[config.mk]
export PLATFORM = asap7
export DESIGN_NAME = state_packer
export DESIGN_NICKNAME = d
export VERILOG_FILES = /design/src/rtl/state_packer.sv
export SDC_FILE = /design/constraint.sdc
export NUM_CORES = 1
export LEC_CHECK = 0
export BUFFER_PORTS_ARGS = -buffer_cell BUFx2_ASAP7_75t_R
export CAP_MARGIN = 10
export CORE_MARGIN = 0.75
export CORE_UTILIZATION = 67
export CORNER = BC
export DETAILED_ROUTE_END_ITERATION = 10
export GPL_TIMING_DRIVEN = 0
export MAX_ROUTING_LAYER = M5
export PLACE_DENSITY = 0.94
export SYNTH_ARGS = -nofsm -noshare
export SYNTH_HDL_FRONTEND = slang
export SYNTH_SLANG_ARGS = --single-unit
[constraint.sdc]
# times in ps, capacitances in fF
create_clock -name clk -period 630 [get_ports clk]
set_clock_uncertainty 10 [all_clocks]
set_input_delay 94.5 -clock clk [delete_from_list [all_inputs] [get_ports clk]]
set_output_delay 94.5 -clock clk [all_outputs]
set_load 1 [all_outputs]
[src/rtl/state_packer.sv]
// Packs the serial stream of sampled unit states into WORD_W-bit words and
// buffers them in a first-word-fall-through FIFO for the state-memory writer.
module state_packer #(
  parameter int unsigned WORD_W     = 16,
  parameter int unsigned NUM_UNITS  = 100,
  parameter int unsigned FIFO_DEPTH = 4,
  parameter int unsigned ADDR_W     = 8
) (
  input  logic              clk,
  input  logic              rst,
  input  logic              en,
  input  logic              clr,
  input  logic              state_in,
  input  logic              state_in_en,
  output logic [WORD_W-1:0] out_data,
  output logic [ADDR_W-1:0] out_addr,
  output logic              out_last,
  output logic              out_valid,
  input  logic              out_ready,
  output logic              overflow,
  output logic              busy
);

  localparam int unsigned BIT_W  = (WORD_W > 1) ? $clog2(WORD_W) : 1;
  localparam int unsigned UNIT_W = (NUM_UNITS > 1) ? $clog2(NUM_UNITS) : 1;
  localparam int unsigned PTR_W  = $clog2(FIFO_DEPTH);
  localparam int unsigned CNT_W  = PTR_W + 1;

  logic [BIT_W-1:0]  bit_cnt;
  logic [UNIT_W-1:0] unit_cnt;
  logic [ADDR_W-1:0] word_idx;
  logic [WORD_W-1:0] pack_q;

  logic [WORD_W-1:0] mem_data [FIFO_DEPTH];
  logic [ADDR_W-1:0] mem_addr [FIFO_DEPTH];
  logic              mem_last [FIFO_DEPTH];
  logic [PTR_W-1:0]  wr_ptr;
  logic [PTR_W-1:0]  rd_ptr;
  logic [CNT_W-1:0]  count;
  logic              overflow_q;

  logic              cap_c;
  logic              last_c;
  logic              done_c;
  logic              full_c;
  logic              pop_c;
  logic              push_c;
  logic              drop_c;
  logic [WORD_W-1:0] word_c;

  // Capture, completion and FIFO handshake decode.
  always_comb begin
    cap_c  = en & state_in_en;
    last_c = (unit_cnt == UNIT_W'(NUM_UNITS - 1));
    done_c = cap_c & ((bit_cnt == BIT_W'(WORD_W - 1)) | last_c);
    word_c = pack_q;
    word_c[bit_cnt] = state_in;
    full_c = (count == CNT_W'(FIFO_DEPTH));
    pop_c  = (count != '0) & out_ready;
    push_c = done_c & (~full_c | pop_c);
    drop_c = done_c & full_c & ~pop_c;
  end

  // Packing counters; they advance even when a completed word is dropped.
  always_ff @(posedge clk or negedge rst) begin
    if (!rst) begin
      bit_cnt  <= '0;
      unit_cnt <= '0;
      word_idx <= '0;
      pack_q   <= '0;
    end else if (clr) begin
      bit_cnt  <= '0;
      unit_cnt <= '0;
      word_idx <= '0;
      pack_q   <= '0;
    end else if (cap_c) begin
      if (done_c) begin
        bit_cnt  <= '0;
        pack_q   <= '0;
        unit_cnt <= last_c ? '0 : unit_cnt + UNIT_W'(1);
        word_idx <= last_c ? '0 : word_idx + ADDR_W'(1);
      end else begin
        bit_cnt  <= bit_cnt + BIT_W'(1);
        unit_cnt <= unit_cnt + UNIT_W'(1);
        pack_q   <= word_c;
      end
    end
  end

  // Word FIFO with sticky overflow.
  always_ff @(posedge clk or negedge rst) begin
    if (!rst) begin
      wr_ptr     <= '0;
      rd_ptr     <= '0;
      count      <= '0;
      overflow_q <= 1'b0;
      for (int i = 0; i < FIFO_DEPTH; i++) begin
        mem_data[i] <= '0;
        mem_addr[i] <= '0;
        mem_last[i] <= 1'b0;
      end
    end else if (clr) begin
      wr_ptr     <= '0;
      rd_ptr     <= '0;
      count      <= '0;
      overflow_q <= 1'b0;
      for (int i = 0; i < FIFO_DEPTH; i++) begin
        mem_data[i] <= '0;
        mem_addr[i] <= '0;
        mem_last[i] <= 1'b0;
      end
    end else begin
      if (push_c) begin
        mem_data[wr_ptr] <= word_c;
        mem_addr[wr_ptr] <= word_idx;
        mem_last[wr_ptr] <= last_c;
        wr_ptr           <= wr_ptr + PTR_W'(1);
      end
      if (pop_c) begin
        rd_ptr <= rd_ptr + PTR_W'(1);
      end
      if (push_c && !pop_c) begin
        count <= count + CNT_W'(1);
      end else if (pop_c && !push_c) begin
        count <= count - CNT_W'(1);
      end
      if (drop_c) begin
        overflow_q <= 1'b1;
      end
    end
  end

  assign out_data  = mem_data[rd_ptr];
  assign out_addr  = mem_addr[rd_ptr];
  assign out_last  = mem_last[rd_ptr];
  assign out_valid = (count != '0);
  assign overflow  = overflow_q;
  assign busy      = (bit_cnt != '0) | (count != '0);

endmodule
==> results of run 1 <==
[kinds of logic (layout without fill, tap and decap cells)]
family,after synthesis,in the layout,share of synthesized area
DFF,143,143,0.461
other,1,143,0.000372
and+or+nand+nor,268,268,0.210
buffers and inverters,148,215,0.0772
adders and majority gates,1,1,0.00174
AOI/OAI and AO/OA,240,240,0.242
xor gates and xnor gates,6,6,0.00819
[state kept, by name (all words and copies together) (netlist names), 2 cells and up]
| register | flops |
|---|---|
| unit_cnt | 7 |
| mem_data | 64 |
| count | 3 |
| word_idx | 8 |
| bit_cnt | 4 |
| wr_ptr | 2 |
| mem_last | 4 |
| mem_addr | 32 |
| pack_q | 16 |
| rd_ptr | 2 |
[metrics by stage]
| step | worst slack [ps] | util | cells | hold WS (ps) |
|---|---|---|---|---|
| after CTS | 286 | 0.790 | 1112 | 29.7 |
| after detailed placement | 345 | 0.756 | 1080 | 31.0 |
| after global placement | 344 | 0.752 | 1078 | 29.5 |
| after global routing | 276 | 0.790 | 1112 | 25.4 |
| after floorplan | 368 | - | 949 | 28.3 |
| final | 283 | 0.790 | 1112 | 26.2 |
[placed cells by master, fill, tap and decap left out, types with 16 or more instances in the layout]
master,instances
DFFASRHQNx1,143
TIEHIx1,143
NOR2x1,124
INVx1,84
BUFx2,81
AO21x1,65
AO22x2,61
NAND2x1,55
OA211x2,28
AO22x1,26
OA21x2,19
OR3x1,19
AO32x1,17
OR2x2,16
BUFx10,16
[per-layer routing]
metal | global-route usage | vias to the layer above | part of all wire
M1 | - | 3019 | -
M2 | 0.340 | 4676 | 0.29
M3 | 0.325 | 828 | 0.53
M4 | 0.0370 | 63 | 0.16
M5 | 0.0320 | 0 | 0.018
M6 | - | 0 | 0
M7 | - | - | 0
[how the worst max path moves through the flow]
| stage | from | to | depth (start not counted) |
|---|---|---|---|
| global route | rd_ptr[1] | out_data[5] | 6 |
| global placement | rst | mem_data[38] | 1 |
| detailed placement | out_ready | count[2] | 9 |
| CTS | rd_ptr[1] | out_data[5] | 6 |
| finish | rd_ptr[1] | out_data[5] | 6 |
| floorplan | out_ready | count[2] | 8 |
[layout make-up]
cell class / instances / area (um2)
Tap cell: 96 / 2.80
Clock inverter: 1 / 0.0729
Buffer: 64 / 5.39
Clock buffer: 31 / 5.74
Multi-Input combinational cell: 515 / 54.2
Inverter: 84 / 3.67
Timing Repair Buffer: 35 / 3.06
Fill cell: 738 / 36.1
Tie cell: 143 / 6.25
Sequential cell: 143 / 54.2
[critical path, delay by kind of cell, from the launching register on]
kind / cells / cell delay, ps
flops: 1 / 38
buf+inv: 4 / 89
compound gates: 2 / 50
[power by group]
part           internal [W]  leakage, nW  switching (W)
Combinational     0.0000480         47.6       0.000120
Clock              0.000248         5.37       0.000129
Sequential         0.000194         14.2     0.00000433
Total              0.000491         67.2       0.000254
==> results.sh, run 1 <==
export IMPL_cp_arrival_ps=242
export IMPL_ys_warn_count=1
export IMPL_setup_viol=0
export IMPL_setup_worst_path_start_class="register"
export IMPL_wl_um=2550
export IMPL_dieArea_um2=217
export IMPL_wl_m3_um=1360
export IMPL_synthArstFlopShare=1.00
export IMPL_slowest_delay_ps=38
export IMPL_synth_top_cell_area_share=0.461
export IMPL_yosys_area_top_type="DFFASRHQNx1"
export IMPL_grt_pass1_vias=7831
export IMPL_synth_most_common_cell="DFFASRHQNx1"
export IMPL_r2r_start="unit_cnt[0]"
export IMPL_portBuffers=33
export IMPL_p_total_w=0.000745
export IMPL_die_h_um=14.7
export IMPL_groute_usage_overall=0.196
export IMPL_antenna_left=0
export IMPL_yosys_register_bits=143
export IMPL_insertion_delay_ps=63
export IMPL_r2r_end="count[2]"
export IMPL_ioPinCount=35
export IMPL_crit_type="register to output port"
export IMPL_clk_path_buf_depth=2
export IMPL_start_util=0.685
export IMPL_rows=48
export IMPL_slew_viol_final=0
export IMPL_hp_class="primary input to async pin"
export IMPL_dr_wl_m4_um=408
export IMPL_synth_top_cells_by_count="143 x DFFASRHQNx1, 124 x NOR2x1, 84 x INVx1, 65 x AO21x1, 61 x AO22x2"
export IMPL_vdd_ir_drop_worst_uv=2550
export IMPL_worstRegToRegCells=8
export IMPL_syn_area_um2=118
export IMPL_cts_resized=0
export IMPL_postPlaceCellArea_um2=130
export IMPL_leakage_nw=67.2
export IMPL_m2Wirelength_um=737
export IMPL_layout_nets=1011
export IMPL_maxCapViolations=0
export IMPL_drive_above_1_share=0.277
export IMPL_powerDensity_nw_per_um2=5500
export IMPL_period_needed_ps=347
export IMPL_hpwl_um=1770
export IMPL_grt_max_degree=64
export IMPL_clock_root_buffer="BUFx4"
export IMPL_synth_cell_types=35
export IMPL_cts_sinks=143
export IMPL_remaining_drc_errors=0
export IMPL_dr_pass1_iters=4
export IMPL_syn_area_per_cell_um2=0.146
export IMPL_cts_tree="done"
export IMPL_max_freq_mhz=2890
export IMPL_netlist_instances=807
export IMPL_core_area_um2=171
export IMPL_hold_buffers=0
export IMPL_status="completed"
export IMPL_syn_to_final_growth_pct=15.2
export IMPL_crit_required_ps=526
export IMPL_path_cells="BUFx2 > INVx1 > BUFx2 > OA211x2 > AO21x1 > BUFx2"
export IMPL_r2r_slack_ps=357
export IMPL_place_gp_congestion=0.624
export IMPL_rsz0062_at_grt="false"
export IMPL_synthFlopType="DFFASRHQNx1"
export IMPL_antenna_cells=0
export IMPL_synth_seq_area_share=0.461
export IMPL_critPathSlowestCell="DFFASRHQNx1"
export IMPL_path_max_fanout=10
export IMPL_critPathCaptureType="output port"
export IMPL_ys_top_cells_by_area="DFFASRHQNx1 46%, NOR2x1 9.2%, AO22x2 7.6%"
export IMPL_avgViaCountPerCell=7.72
export IMPL_wl_per_cell_um=2.29
export IMPL_max_slew_margin=0.607
export IMPL_fin_tns_setup_ps=0
export IMPL_path_clk_slew_ps=11
export IMPL_grt_overflow_total=0
export IMPL_period_share=0.550
export IMPL_cp_common_cell="BUFx2"
export IMPL_hold_violations=0
export IMPL_drt_iter0_drc=313
export IMPL_fp_dieW_um=14.7
export IMPL_cts_setup_buffers=0
export IMPL_h_tree_depth=4
export IMPL_worstMarginPinSlew_ps=126
export IMPL_cts_buffers=17
export IMPL_fin_area_um2=135
export IMPL_vias=8586
export IMPL_grt_pass1_wl_um=4020
No activity file was read; power rests on OpenSTA's default activity.
==> inputs of run 2 (changes only) <==
--- a/config.mk
+++ b/config.mk
@@ -5,15 +5,16 @@
 export SDC_FILE = /design/constraint.sdc
 export NUM_CORES = 1
 export LEC_CHECK = 0
+export ABC_AREA = 1
 export BUFFER_PORTS_ARGS = -buffer_cell BUFx2_ASAP7_75t_R
 export CAP_MARGIN = 10
 export CORE_MARGIN = 0.75
-export CORE_UTILIZATION = 67
+export CORE_UTILIZATION = 62
 export CORNER = BC
 export DETAILED_ROUTE_END_ITERATION = 10
 export GPL_TIMING_DRIVEN = 0
 export MAX_ROUTING_LAYER = M5
-export PLACE_DENSITY = 0.94
+export PLACE_DENSITY = 0.88
 export SYNTH_ARGS = -nofsm -noshare
 export SYNTH_HDL_FRONTEND = slang
 export SYNTH_SLANG_ARGS = --single-unit
==> constraint.sdc (replaced) <==
# times in ps, capacitances in fF
create_clock -name clk -period 340 [get_ports clk]
set_clock_uncertainty 10 [all_clocks]
set_input_delay 51 -clock clk [delete_from_list [all_inputs] [get_ports clk]]
set_output_delay 51 -clock clk [all_outputs]
set_load 1 [all_outputs]
==> results.sh, run 2 <==
export IMPL_wl_um=2420
export IMPL_synth_seq_area_share=0.432
export IMPL_synthArstFlopShare=1.00
export IMPL_syn_to_final_growth_pct=14.3
export IMPL_dr_wl_m4_um=283
export IMPL_portBuffers=32
export IMPL_p_total_w=0.00147
export IMPL_critPathCaptureType="output port"
export IMPL_r2r_start="bit_cnt[0]"
export IMPL_die_h_um=15.7
export IMPL_fin_tns_setup_ps=0
export IMPL_ys_top_cells_by_area="DFFASRHQNx1 43%, OAI21x1 18%, NAND2x1 8.4%"
export IMPL_drive_above_1_share=0.165
export IMPL_synth_cell_types=34
export IMPL_layout_common_cells="192 x OAI21x1, 149 x INVx1, 143 x DFFASRHQNx1, 143 x TIEHIx1, 120 x NAND2x1"
export IMPL_clk_path_buf_depth=2
export IMPL_cts_sinks=143
export IMPL_groute_usage_overall=0.165
export IMPL_max_slew_margin=0.755
export IMPL_crit_required_ps=279
export IMPL_vias=8610
export IMPL_antenna_left=0
export IMPL_cts_setup_buffers=0
export IMPL_dieArea_um2=247
export IMPL_crit_type="register to output port"
export IMPL_fp_dieW_um=15.7
export IMPL_grt_pass1_vias=7953
export IMPL_setup_viol=0
export IMPL_hpwl_um=1810
export IMPL_synth_top_cell_area_share=0.432
export IMPL_yosys_area_share_simple=0.152
export IMPL_cts_buffers=17
export IMPL_syn_area_um2=126
export IMPL_cts_resized=0
export IMPL_place_gp_congestion=0.626
export IMPL_clock_root_buffer="BUFx4"
export IMPL_leakage_nw=72.0
export IMPL_max_freq_mhz=3260
export IMPL_wl_m3_um=1270
export IMPL_ioPinCount=35
export IMPL_path_max_fanout=10
export IMPL_powerDensity_nw_per_um2=10200
export IMPL_grt_pass1_wl_um=3990
export IMPL_setup_worst_path_start_class="register"
export IMPL_syn_area_per_cell_um2=0.136
export IMPL_startpoint="rd_ptr[1]"
export IMPL_remaining_drc_errors=0
export IMPL_core_area_um2=199
export IMPL_slew_viol_final=0
export IMPL_largest_reg_flops=64
export IMPL_worstMarginPinSlew_ps=78.5
export IMPL_maxCapViolations=0
export IMPL_grt_overflow_total=0
export IMPL_grt_max_degree=62
export IMPL_avgViaCountPerCell=6.94
export IMPL_drt_iter0_drc=173
export IMPL_synth_compound_area_share=0.301
export IMPL_synth_top_cells_by_count="192 x OAI21x1, 149 x INVx1, 143 x DFFASRHQNx1, 120 x NAND2x1, 119 x AO21x1"
export IMPL_wl_per_cell_um=1.95
export IMPL_dr_pass1_iters=4
export IMPL_final_util=0.720
export IMPL_fillers=976
export IMPL_yosys_area_share_xor_xnor=0.00383
export IMPL_h_tree_depth=4
export IMPL_hold_violations=0
export IMPL_route_top_layer_used="M5"
export IMPL_rows=52
export IMPL_largestRegisters="mem_data x64, mem_addr x32, pack_q x16"
export IMPL_synth_fa_ha_area_frac=0.00163
export IMPL_top_register="mem_data"
export IMPL_rsz0062_at_grt="false"
export IMPL_start_util=0.629
export IMPL_hp_class="primary input to async pin"
export IMPL_cts_tree="done"
export IMPL_path_clk_slew_ps=13
export IMPL_layout_nets=1131
export IMPL_vdd_ir_drop_worst_uv=3830
export IMPL_netlist_instances=921
export IMPL_period_needed_ps=307
export IMPL_ys_warn_count=1
export IMPL_m2Wirelength_um=832
export IMPL_cp_arrival_ps=246
export IMPL_synth_comb_area_leader="compound AO/OA/AOI/OAI gates"
export IMPL_yosys_area_top_type="DFFASRHQNx1"
export IMPL_period_share=0.902
export IMPL_insertion_delay_ps=63
export IMPL_mostFrequentLayoutCell="OAI21x1"
export IMPL_yosys_register_bits=143
export IMPL_status="completed"
export IMPL_synth_most_common_cell="OAI21x1"
export IMPL_synthFlopType="DFFASRHQNx1"
export IMPL_antenna_cells=0
==> run 2: final cells by class <==
cell class	count	area, um2	area share
Buffer	67	6.98	0.0487
Clock buffer	22	4.32	0.0301
Clock inverter	10	0.919	0.00640
Inverter	152	6.71	0.0467
Multi-Input combinational cell	558	57.6	0.401
Sequential cell	143	54.2	0.378
Tap cell	104	3.03	0.0211
Tie cell	143	6.25	0.0436
Timing Repair Buffer	41	3.50	0.0244
==> run 2: power breakdown <==
group          internal [W]  leakage, nW  switching, W
registers          0.000368         14.3     0.0000147
clock network      0.000373         4.79      0.000271
logic              0.000189         52.9      0.000255
==> run 2: worst paths after layout <==
kind / to / slack, ps / cells past startpoint
max: out_data[8] / 33 / 7
min: unit_cnt[0] / 4 / 3
max reg2reg: count[2] / 66 / 9
min reg2reg: pack_q[12] / 30 / 1
max in group asynchronous: mem_addr[15] / 221 / 5
min in group clk: unit_cnt[0] / 13 / 4
==> run 2: worst max-delay path, stage by stage, from the launching register on <==
cell and delay [ps]:
DFFASRHQNx1 39, BUFx2 23, INVx1 25, BUFx2 31
AO21x1 21, AO21x1 18, NAND2x1 10, BUFx2 14
==> run 2: per-stage QoR <==
stage | cell area, um2 | hold slack (ps) | setup slack [ps] | cells
6_report | 143 | 3.52 | 33.3 | 1240
5_1_grt | 143 | 0.177 | 23.5 | 1240
4_1_cts | 143 | 1.68 | 32.2 | 1240
3_5_place_dp | 138 | 29.5 | 69.4 | 1201
3_3_place_gp | 137 | 28.8 | 73.4 | 1199
2_1_floorplan | 132 | 24.1 | 86.1 | 1063
==> run 2: kinds of logic (layout without fill, tap and decap cells) <==
kind of cell	Yosys count	count (layout)
AO/OA/AOI/OAI	350	350
buffers and inverters	219	292
AND/OR/NAND/NOR	204	204
flip-flops	143	143
XOR/XNOR	3	3
adder cells (fa/ha/maj)	1	1
other	1	143
==> run 2: what timing repair did <==
item	CTS	global route
hold buffers	7	0
endpoints found under the setup margin	0	0
endpoints found under the hold margin	33	0
==> run 2: metal layers <==
metal,vias to the layer above,global-route usage
M7,-,-
M6,0,-
M5,0,0.0285
M4,42,0.0212
M3,569,0.263
M2,4772,0.307
M1,3227,-
==> inputs of run 3 (changes only) <==
--- a/config.mk
+++ b/config.mk
@@ -9,12 +9,12 @@
 export BUFFER_PORTS_ARGS = -buffer_cell BUFx2_ASAP7_75t_R
 export CAP_MARGIN = 10
 export CORE_MARGIN = 0.75
-export CORE_UTILIZATION = 62
+export CORE_UTILIZATION = 50
 export CORNER = BC
 export DETAILED_ROUTE_END_ITERATION = 10
 export GPL_TIMING_DRIVEN = 0
 export MAX_ROUTING_LAYER = M5
-export PLACE_DENSITY = 0.88
+export PLACE_DENSITY = 0.75
 export SYNTH_ARGS = -nofsm -noshare
 export SYNTH_HDL_FRONTEND = slang
 export SYNTH_SLANG_ARGS = --single-unit
==> results.sh, run 3 (synthesis results as in run 2) <==
export IMPL_cts_resized=0
export IMPL_antenna_cells=0
export IMPL_rows=58
export IMPL_path_clk_slew_ps=14
export IMPL_setup_worst_path_start_class="register"
export IMPL_max_freq_mhz=3250
export IMPL_cp_arrival_ps=246
export IMPL_ioPinCount=35
export IMPL_final_util=0.582
export IMPL_grt_overflow_total=0
export IMPL_setup_viol=0
export IMPL_holdWs_ps=-0.477
export IMPL_p_total_w=0.00146
export IMPL_antenna_left=0
export IMPL_groute_usage_overall=0.133
export IMPL_layout_nets=1128
export IMPL_vdd_ir_drop_worst_uv=3740
export IMPL_drive_above_1_share=0.163
export IMPL_fp_dieW_um=17.3
export IMPL_start_util=0.507
export IMPL_remaining_drc_errors=0
export IMPL_avgViaCountPerCell=6.77
export IMPL_crit_type="register to output port"
export IMPL_largestRegisters="mem_data x64, mem_addr x32, pack_q x16"
export IMPL_place_gp_congestion=0.605
export IMPL_violations="hold timing"
export IMPL_clock_root_buffer="BUFx4"
export IMPL_crit_required_ps=279
export IMPL_wl_per_cell_um=1.97
export IMPL_worstMarginPinSlew_ps=106
export IMPL_mostFrequentLayoutCell="OAI21x1"
export IMPL_powerDensity_nw_per_um2=10100
export IMPL_insertion_delay_ps=63
export IMPL_wl_um=2460
export IMPL_period_needed_ps=307
export IMPL_fin_tns_setup_ps=0
export IMPL_largest_reg_flops=64
export IMPL_rsz0062_at_grt="false"
export IMPL_syn_to_final_growth_pct=15.0
export IMPL_hpwl_um=1840
export IMPL_core_area_um2=248
export IMPL_portBuffers=32
export IMPL_cts_sinks=143
export IMPL_grt_pass1_vias=7663
export IMPL_drt_iter0_drc=184
export IMPL_hp_class="primary input to async pin"
export IMPL_status="finished with violations"
export IMPL_grt_max_degree=56
export IMPL_max_slew_margin=0.670
export IMPL_grt_pass1_wl_um=3930
export IMPL_clk_path_buf_depth=2
export IMPL_hold_buffers=4
export IMPL_die_h_um=17.3
export IMPL_critPathCaptureType="output port"
export IMPL_cts_buffers=17
export IMPL_layout_common_cells="192 x OAI21x1, 149 x INVx1, 143 x DFFASRHQNx1, 143 x TIEHIx1, 120 x NAND2x1"
export IMPL_dieArea_um2=301
export IMPL_h_tree_depth=4
export IMPL_maxCapViolations=0
export IMPL_hold_violations=1
export IMPL_cts_tree="done"
export IMPL_top_register="mem_data"
export IMPL_path_max_fanout=10
export IMPL_period_share=0.904
export IMPL_dr_pass1_iters=4
export IMPL_vias=8455
export IMPL_slew_viol_final=0
export IMPL_cts_setup_buffers=0
export IMPL_leakage_nw=71.7
==> run 3: cell count changes in the layout (fill, tap and decap cells not counted) <==
cell,change
INVx3,-1
INVx5,+1
CKINVDCx6p67,+3
BUFx8,-1
BUFx2,-4
BUFx12,-2
CKINVDCx5p33,+1
==> run 3: layout make-up <==
class | count | area [um2]
timing repair buffer | 38 | 3.28
buffer | 67 | 6.98
clock buffer | 18 | 3.60
tie | 143 | 6.25
sequential | 143 | 54.2
inverter | 152 | 6.71
fill | 1305 | 103
clock inverter | 14 | 2.32
tap | 116 | 3.38
multi-input combinational | 558 | 57.6
==> run 3: worst paths after layout <==
check,cells after the start,to,slack [ps],start
hold reg to reg,1,pack_q[12],29,pack_q[12]
hold / removal,2,pack_q[8],-0.5,rst
setup / recovery,7,out_data[11],33,rd_ptr[1]
max in group asynchronous,3,mem_addr[7],236,rst
min in group clk,3,unit_cnt[1],2,clr
setup reg to reg,9,count[2],66,bit_cnt[0]
==> run 3: where the power goes <==
part	leakage [nW]	internal (W)	total [W]	switching [W]
combinational	52.8	0.000188	0.000442	0.000254
sequential	14.3	0.000367	0.000382	0.0000147
clock	4.61	0.000330	0.000633	0.000303
total	71.7	0.000885	0.00146	0.000572
==> run 3: per-layer routing <==
layer / global-route usage / up-vias / routed length (um)
M4: 0.0204 / 35 / 228
M5: 0.0206 / 0 / 33
M7: - / - / 0
M1: - / 3221 / -
M3: 0.205 / 458 / 1230
M6: - / 0 / 0
M2: 0.256 / 4741 / 961
==> run 3: critical path, stage by stage, from the launching register on <==
cell and delay, ps:
DFFASRHQNx1 39, BUFx2 23, INVx1 25, BUFx2 31, AO21x1 22, AO21x1 18
NAND2x1 9, BUFx2 14
==> run 3: per-stage QoR <==
step | instance area (um2) | std cells | setup WS, ps | hold slack, ps
6_report | 144 | 1249 | 32.7 | -0.477
5_1_grt | 144 | 1249 | 24.6 | 0.650
4_1_cts | 144 | 1249 | 32.7 | 0.348
3_5_place_dp | 138 | 1213 | 70.6 | 28.9
3_3_place_gp | 137 | 1211 | 72.4 | 28.8
2_1_floorplan | 132 | 1063 | 86.1 | 24.1
